==> src/rtl/btn_conditioner.sv <==
// Button input conditioner: 2-flop synchroniser, polarity normalisation,
// press/release debounce and hold-to-auto-repeat. One instance per button.
module btn_conditioner #(
    parameter int unsigned DEBOUNCE_CYCLES = 262,
    parameter int unsigned HOLD_CYCLES     = 16384,
    parameter int unsigned REPEAT_CYCLES   = 6554,
    parameter bit          ACTIVE_LOW      = 1'b1,
    parameter int unsigned CNT_W           = 16
) (
    input  logic clk,
    input  logic reset,
    input  logic enable,
    input  logic btn_raw,
    output logic step,
    output logic held,
    output logic repeating,
    output logic released
);

    localparam logic             INACTIVE     = ACTIVE_LOW;
    localparam logic [CNT_W-1:0] DEB_LAST     = CNT_W'(DEBOUNCE_CYCLES - 1);
    localparam logic [CNT_W-1:0] HOLD_LAST    = CNT_W'(HOLD_CYCLES - 1);
    localparam logic [CNT_W-1:0] REPEAT_LAST  = CNT_W'(REPEAT_CYCLES - 1);
    localparam logic [CNT_W-1:0] CNT_ONE      = CNT_W'(1);

    typedef enum logic [2:0] {
        StIdle,
        StDebPress,
        StPressed,
        StRepeat,
        StDebRelease
    } state_t;

    state_t           state;
    logic [CNT_W-1:0] cnt;
    logic             sync1;
    logic             sync2;
    logic             p;

    // Synchroniser keeps running while disabled so p is valid on re-enable.
    always_ff @(posedge clk) begin
        if (reset) begin
            sync1 <= INACTIVE;
            sync2 <= INACTIVE;
        end else begin
            sync1 <= btn_raw;
            sync2 <= sync1;
        end
    end

    // Active-high pressed level regardless of pad polarity.
    assign p = sync2 ^ INACTIVE;

    // Debounce / auto-repeat FSM with registered outputs; cnt clears on every state change.
    always_ff @(posedge clk) begin
        if (reset || !enable) begin
            state     <= StIdle;
            cnt       <= '0;
            step      <= 1'b0;
            held      <= 1'b0;
            repeating <= 1'b0;
            released  <= 1'b0;
        end else begin
            step     <= 1'b0;
            released <= 1'b0;
            case (state)
                StIdle: begin
                    if (p) begin
                        state <= StDebPress;
                        cnt   <= '0;
                    end
                end
                StDebPress: begin
                    if (!p) begin
                        state <= StIdle;
                        cnt   <= '0;
                    end else if (cnt == DEB_LAST) begin
                        state <= StPressed;
                        cnt   <= '0;
                        step  <= 1'b1;
                        held  <= 1'b1;
                    end else begin
                        cnt <= cnt + CNT_ONE;
                    end
                end
                StPressed: begin
                    if (!p) begin
                        state <= StDebRelease;
                        cnt   <= '0;
                    end else if (cnt == HOLD_LAST) begin
                        state     <= StRepeat;
                        cnt       <= '0;
                        step      <= 1'b1;
                        repeating <= 1'b1;
                    end else begin
                        cnt <= cnt + CNT_ONE;
                    end
                end
                StRepeat: begin
                    if (!p) begin
                        state     <= StDebRelease;
                        cnt       <= '0;
                        repeating <= 1'b0;
                    end else if (cnt == REPEAT_LAST) begin
                        cnt  <= '0;
                        step <= 1'b1;
                    end else begin
                        cnt <= cnt + CNT_ONE;
                    end
                end
                StDebRelease: begin
                    // A bounce back to pressed restarts the hold timer without a step.
                    if (p) begin
                        state <= StPressed;
                        cnt   <= '0;
                    end else if (cnt == DEB_LAST) begin
                        state    <= StIdle;
                        cnt      <= '0;
                        released <= 1'b1;
                        held     <= 1'b0;
                    end else begin
                        cnt <= cnt + CNT_ONE;
                    end
                end
                default: begin
                    state <= StIdle;
                    cnt   <= '0;
                end
            endcase
        end
    end

endmodule
==> config.mk <==
export PLATFORM = ihp-sg13g2
export DESIGN_NAME = btn_conditioner
export DESIGN_NICKNAME = d
export VERILOG_FILES = /design/src/rtl/btn_conditioner.sv
export SDC_FILE = /design/constraint.sdc
export NUM_CORES = 1
export LEC_CHECK = 0
export ABC_CLOCK_PERIOD_IN_PS = 1000
export BUFFER_PORTS_ARGS = -buffer_cell sg13g2_buf_2
export CAP_MARGIN = 25
export CORE_MARGIN = 35
export CORE_UTILIZATION = 37
export DETAILED_ROUTE_END_ITERATION = 6
export PLACE_DENSITY = 0.59
export REMOVE_ABC_BUFFERS = 1
export SLEW_MARGIN = 20
export SYNTH_ARGS = -nofsm -noshare
export SYNTH_HDL_FRONTEND = slang
export SYNTH_SLANG_ARGS = --single-unit
==> constraint.sdc <==
create_clock -name clk -period 1 [get_ports clk]
set_input_delay 0.05 -clock clk [delete_from_list [all_inputs] [get_ports clk]]
set_output_delay 0.05 -clock clk [all_outputs]
set_load 0.01 [all_outputs]
-- After elaboration in Yosys (flattened, before gate mapping)
Index checks and enable logic that the tools add are counted.
- register bits: 25
- bits in latches: 0
- memory bits (writable): 0
- ROM bits: 0
- bits of input ports: 4
- word-level logic and storage cells: 72
- memories kept: 0
- add/subtract/negate cells: 1
- $mul: 0
- divide/modulo/power cells: 0
- order comparisons: 0
- equal/unequal tests: 18
- shifts and indexed selects: 0
- muxes and demuxes: 34
- bitwise gates (word level): 2
- reduce and logical (&&, ||, !) cells: 9
- operators with widths (operator ; number):
    2-to-1 mux 16 bit ; 8
    one-hot mux 16 bit (5 select lines) ; 1
    2-to-1 mux 3 bit ; 8
    adder 16 x 1 -> 16 bit, second input constant ; 1
    equality test 16 x 13 -> 1 bit, second input constant ; 1
    equality test 16 x 14 -> 1 bit, second input constant ; 1
    equality test 16 x 9 -> 1 bit, second input constant ; 1
    != test 2 bit, second input constant ; 8
    one-hot mux 3 bit (5 select lines) ; 1
    2-to-1 mux 1 bit ; 13
    AND reduction 5 bit ; 2
    != test 3 bit, second input constant ; 3
    equality test 3 x 2 -> 1 bit, second input constant ; 2
    one-hot mux 1 bit (2 select lines) ; 2
    AND reduction 4 bit ; 1
    nonzero test 2 bit ; 2
    equality test 3 x 1 -> 1 bit, second input constant ; 1
    equality test 3 bit, second input constant ; 1
    logical NOT 3 bit ; 1
    one-hot mux 1 bit (3 select lines) ; 1
    OR reduction 3 bit ; 1
    NOT 1 bit ; 2
    logical NOT 1 bit ; 1
    logical OR 1 bit ; 1

-- Longest topological paths before layout
- word-level depth: 4
- mapped depth: 7

-- Worst setup path after synthesis
OpenSTA, ideal clock, no wires.
- kind: register -> register
- start point: register cnt[2]
- end point: register cnt[2]
- setup time: 0.135 ns
- arrival time: 0.951 ns
- data required time: 0.865 ns
- path slack: -0.085 ns
- cell stages (with the launch flop): 6
- path buffers: 0
- period minus slack after synthesis: 1.085 ns
- cell sequence: dfrbpq_1 nand2b_1 nor4_2 nand4_1 o21ai_1 a221oi_1
- longest elaborated chain between the ends: 4
- RTL lines (what ; line ; text):
    start, declared ; 35 ; logic [CNT_W-1:0] cnt;
    start signal, assigned ; 83 ; cnt <= cnt + CNT_ONE;
    start signal, assigned ; 96 ; cnt <= cnt + CNT_ONE;
    start signal, assigned ; 108 ; cnt <= cnt + CNT_ONE;
    adder 16 x 1 -> 16 bit (tied with other cells) ; -- ;
    2-to-1 mux 16 bit (on tied branches) (2 in a row) ; -- ;
    one-hot mux 16 bit (5 select lines) (*) ; 66 ; case (state)
Every way passes the cells marked *; elsewhere a longest branch is shown, timed or not.
A chain may end at the register's enable or synchronous reset.

-- Final worst setup path
- start point: register cnt[4]
- end point: register state[0]
- longest elaborated chain between the ends: 3
- RTL lines (what ; line ; text):
    equality test 16 x 9 -> 1 bit or equality test 16 x 14 -> 1 bit (tied branches) ; 77, 116, 90 ;
    != test 3 bit (no source line) ; -- ;
    AND reduction 5 bit (no source line) (*) ; -- ;
    end signal, assigned ; 75 ; state <= StIdle;
    end signal, assigned ; 78 ; state <= StPressed;
    end signal, assigned ; 117 ; state <= StIdle;
    end, declared ; 34 ; state_t state;
Marks and branches as above.

==> results.cfg <==
[finish]
final_nets = 298
drive_gt1_frac = 0.227
area_delta_synth_final_pct = 39.9
design_area_sq_um = 3830
fillers = 428
diodes = 0

[worst_setup_path]
cpMostUsedCell = nand4_1
crit_slowest_cell = dfrbpq_2
cp_top_family = simple AND/OR/NAND/NOR gates
path_cells = nand4_1 > nor4_2 > nand4_1 > and2_1 > a221oi_1
path_max_fanout = 4
crit_buf_inv = 0
required_ns = 1.05
cp.arrival_ns = 1.19
max_stage_delay_ns = 0.21
cp-start-kind = flop
end_kind = flop
path_class = flop to flop

[timing]
setup_viol = 21
slew_violations = 0
worst_pin_slew_ns = 0.178
hold_viol = 0
rsz0062_at_grt = true
skew_ns = 0.00465
finalCriticalPeriod_ns = 1.14
fin_ws_ns = -0.140
finalCritPeriodShare = 1.14
slew_headroom = 0.929
timing.fmax_mhz = 877
drv_fanout = 0
hold_ws_ns = 0.0118

[grt]
grt_overflow_total = 0
antenna_found_initial = 0
grt_use_metal2 = 0.0825
grt.metal3_usage = 0.0460
use_metal4 = 0
grt_pass1_vias = 1488
grt_max_degree = 9
grt_pass1_wl_mm = 8.71
busiest_layer = Metal2
grtUsageTotal = 0.0311

[job]
maxCapViolations = 0

[floorplan]
dieArea_sq_um = 24400
ios = 8
die_h_um = 156
core_sq_um = 7150
die_w_um = 156
nWellTaps = 0
rows = 22
initial_utilization = 0.383

[yosys]
synth.distinct_cells = 30
synth_seq_cells = 25
avgSynthCellArea_sq_um = 15.7
yosys.area.top_type = dfrbpq_1
synth_top_area_frac = 0.447
synth_top_flop_cell = dfrbpq_1
netlist_instances = 174
yosys_warnings = 1
synthTopCellsByArea = dfrbpq_1, nor2_1, xnor2_1
synth.cells.most_frequent = dfrbpq_1, nor2_1, nand2_1, a21oi_1, o21ai_1
yosysMostFrequentCell = dfrbpq_1
synth_seq_area_share = 0.447
syn_area_sq_um = 2740

[clock_tree]
cts_buffers = 5
cts_tree = built
clock-root-buffer = buf_4
clock_path_buffers = 2
clk_latency_ns = 0.20
path_clk_slew_ns = 0.05
cts_sinks = 25
htreeDepth = 2

[detailed_routing]
via_per_inst = 5.35
first_pass_iters = 4
drt_iter0_drc = 77
drc = 0
ant_nets = 0
wl_per_cell_um = 19.3
routed_wl_mm = 5.71
dr_total_vias = 1578

[status]
run_status = finished with violations
violations = setup timing

[placed_design]
gp_congestion = 0.462
placed_cell_area_sq_um = 3440
dpl_worst_slack_ns = -0.241
io_buffer_count = 7
dp_hpwl_mm = 4.25

[power_and_ir_drop]
p_leak_nw = 220
irDropWorstVdd_mv = 7.67
power_density_nw_per_um2 = 484
total_power_mw = 1.86

[hold_path]
hold_class = primary input to flop
==> routing by layer <==
metal   wire length [um]  part of all wire
Metal4               278             0.049
Metal5                 0                 0
Metal2              3180              0.56
Metal3              2250              0.39
==> cell type report <==
cell class                      count  area [sq um]  share of cell area
Clock buffer                        5          72.6              0.0189
Multi-Input combinational cell    133          1480               0.387
Timing Repair Buffer               95           784               0.204
Sequential cell                    25          1250               0.325
Tie cell                           25           181              0.0473
Clock inverter                      3          16.3             0.00426
Inverter                            9          50.8              0.0133
==> cell usage in the layout, fill, tap and decap left out, drive strengths merged, types with 9 or more instances in the layout <==
master / instances
o21ai: 11
nand2: 13
nor4: 9
tiehi: 25
buf: 100
a21oi: 11
nor2: 21
dfrbpq: 25
inv: 12
==> kinds of logic (layout without fill, tap and decap cells) <==
family,count (synthesis),in the layout,share of synthesized area
compound gates,29,29,0.106
xor+xnor,13,13,0.0689
buf+inv,15,112,0.0517
flops,25,25,0.447
mux,1,1,0.00662
other cells,1,25,0.00265
simple gates,90,90,0.317
==> stage by stage <==
stage	std cells	utilization	TNS [ns]
after floorplan	192	-	-0.791
after global placement	272	0.481	-2.07
after detailed placement	272	0.481	-2.06
after CTS	288	0.521	-1.42
after global routing	295	0.537	-3.25
final	295	0.537	-1.53
==> report_power, final <==
| group | total [mW] | internal [mW] | switching (mW) |
|---|---|---|---|
| combinational | 0.0775 | 0.0295 | 0.0481 |
| clock | 0.427 | 0.194 | 0.233 |
| sequential | 1.35 | 1.35 | 0.00271 |
| total | 1.86 | 1.57 | 0.283 |
==> what timing repair did <==
item	CTS	global route
hold endpoints to repair	0	0
setup buffers	9	7
cloned	0	0
gates resized for setup	31	17
setup endpoints to repair	22	23
pin swaps	15	15
hold buffers	0	0
==> sequential cells by signal (all words and copies together) (netlist names) <==
| register | count |
|---|---|
| cnt | 16 |
| state | 3 |
| held | 1 |
| released | 1 |
| repeating | 1 |
| step | 1 |
| sync1 | 1 |
| sync2 | 1 |
==> worst paths after layout <==
kind               to  cells past startpoint  slack [ns]     from
min reg2reg     sync2                      1        0.29    sync1
max reg2reg  state[0]                      5       -0.14   cnt[4]
min             sync1                      2        0.01  btn_raw
max          state[0]                      5       -0.14   cnt[4]
No activity file was read; power rests on OpenSTA's default activity.
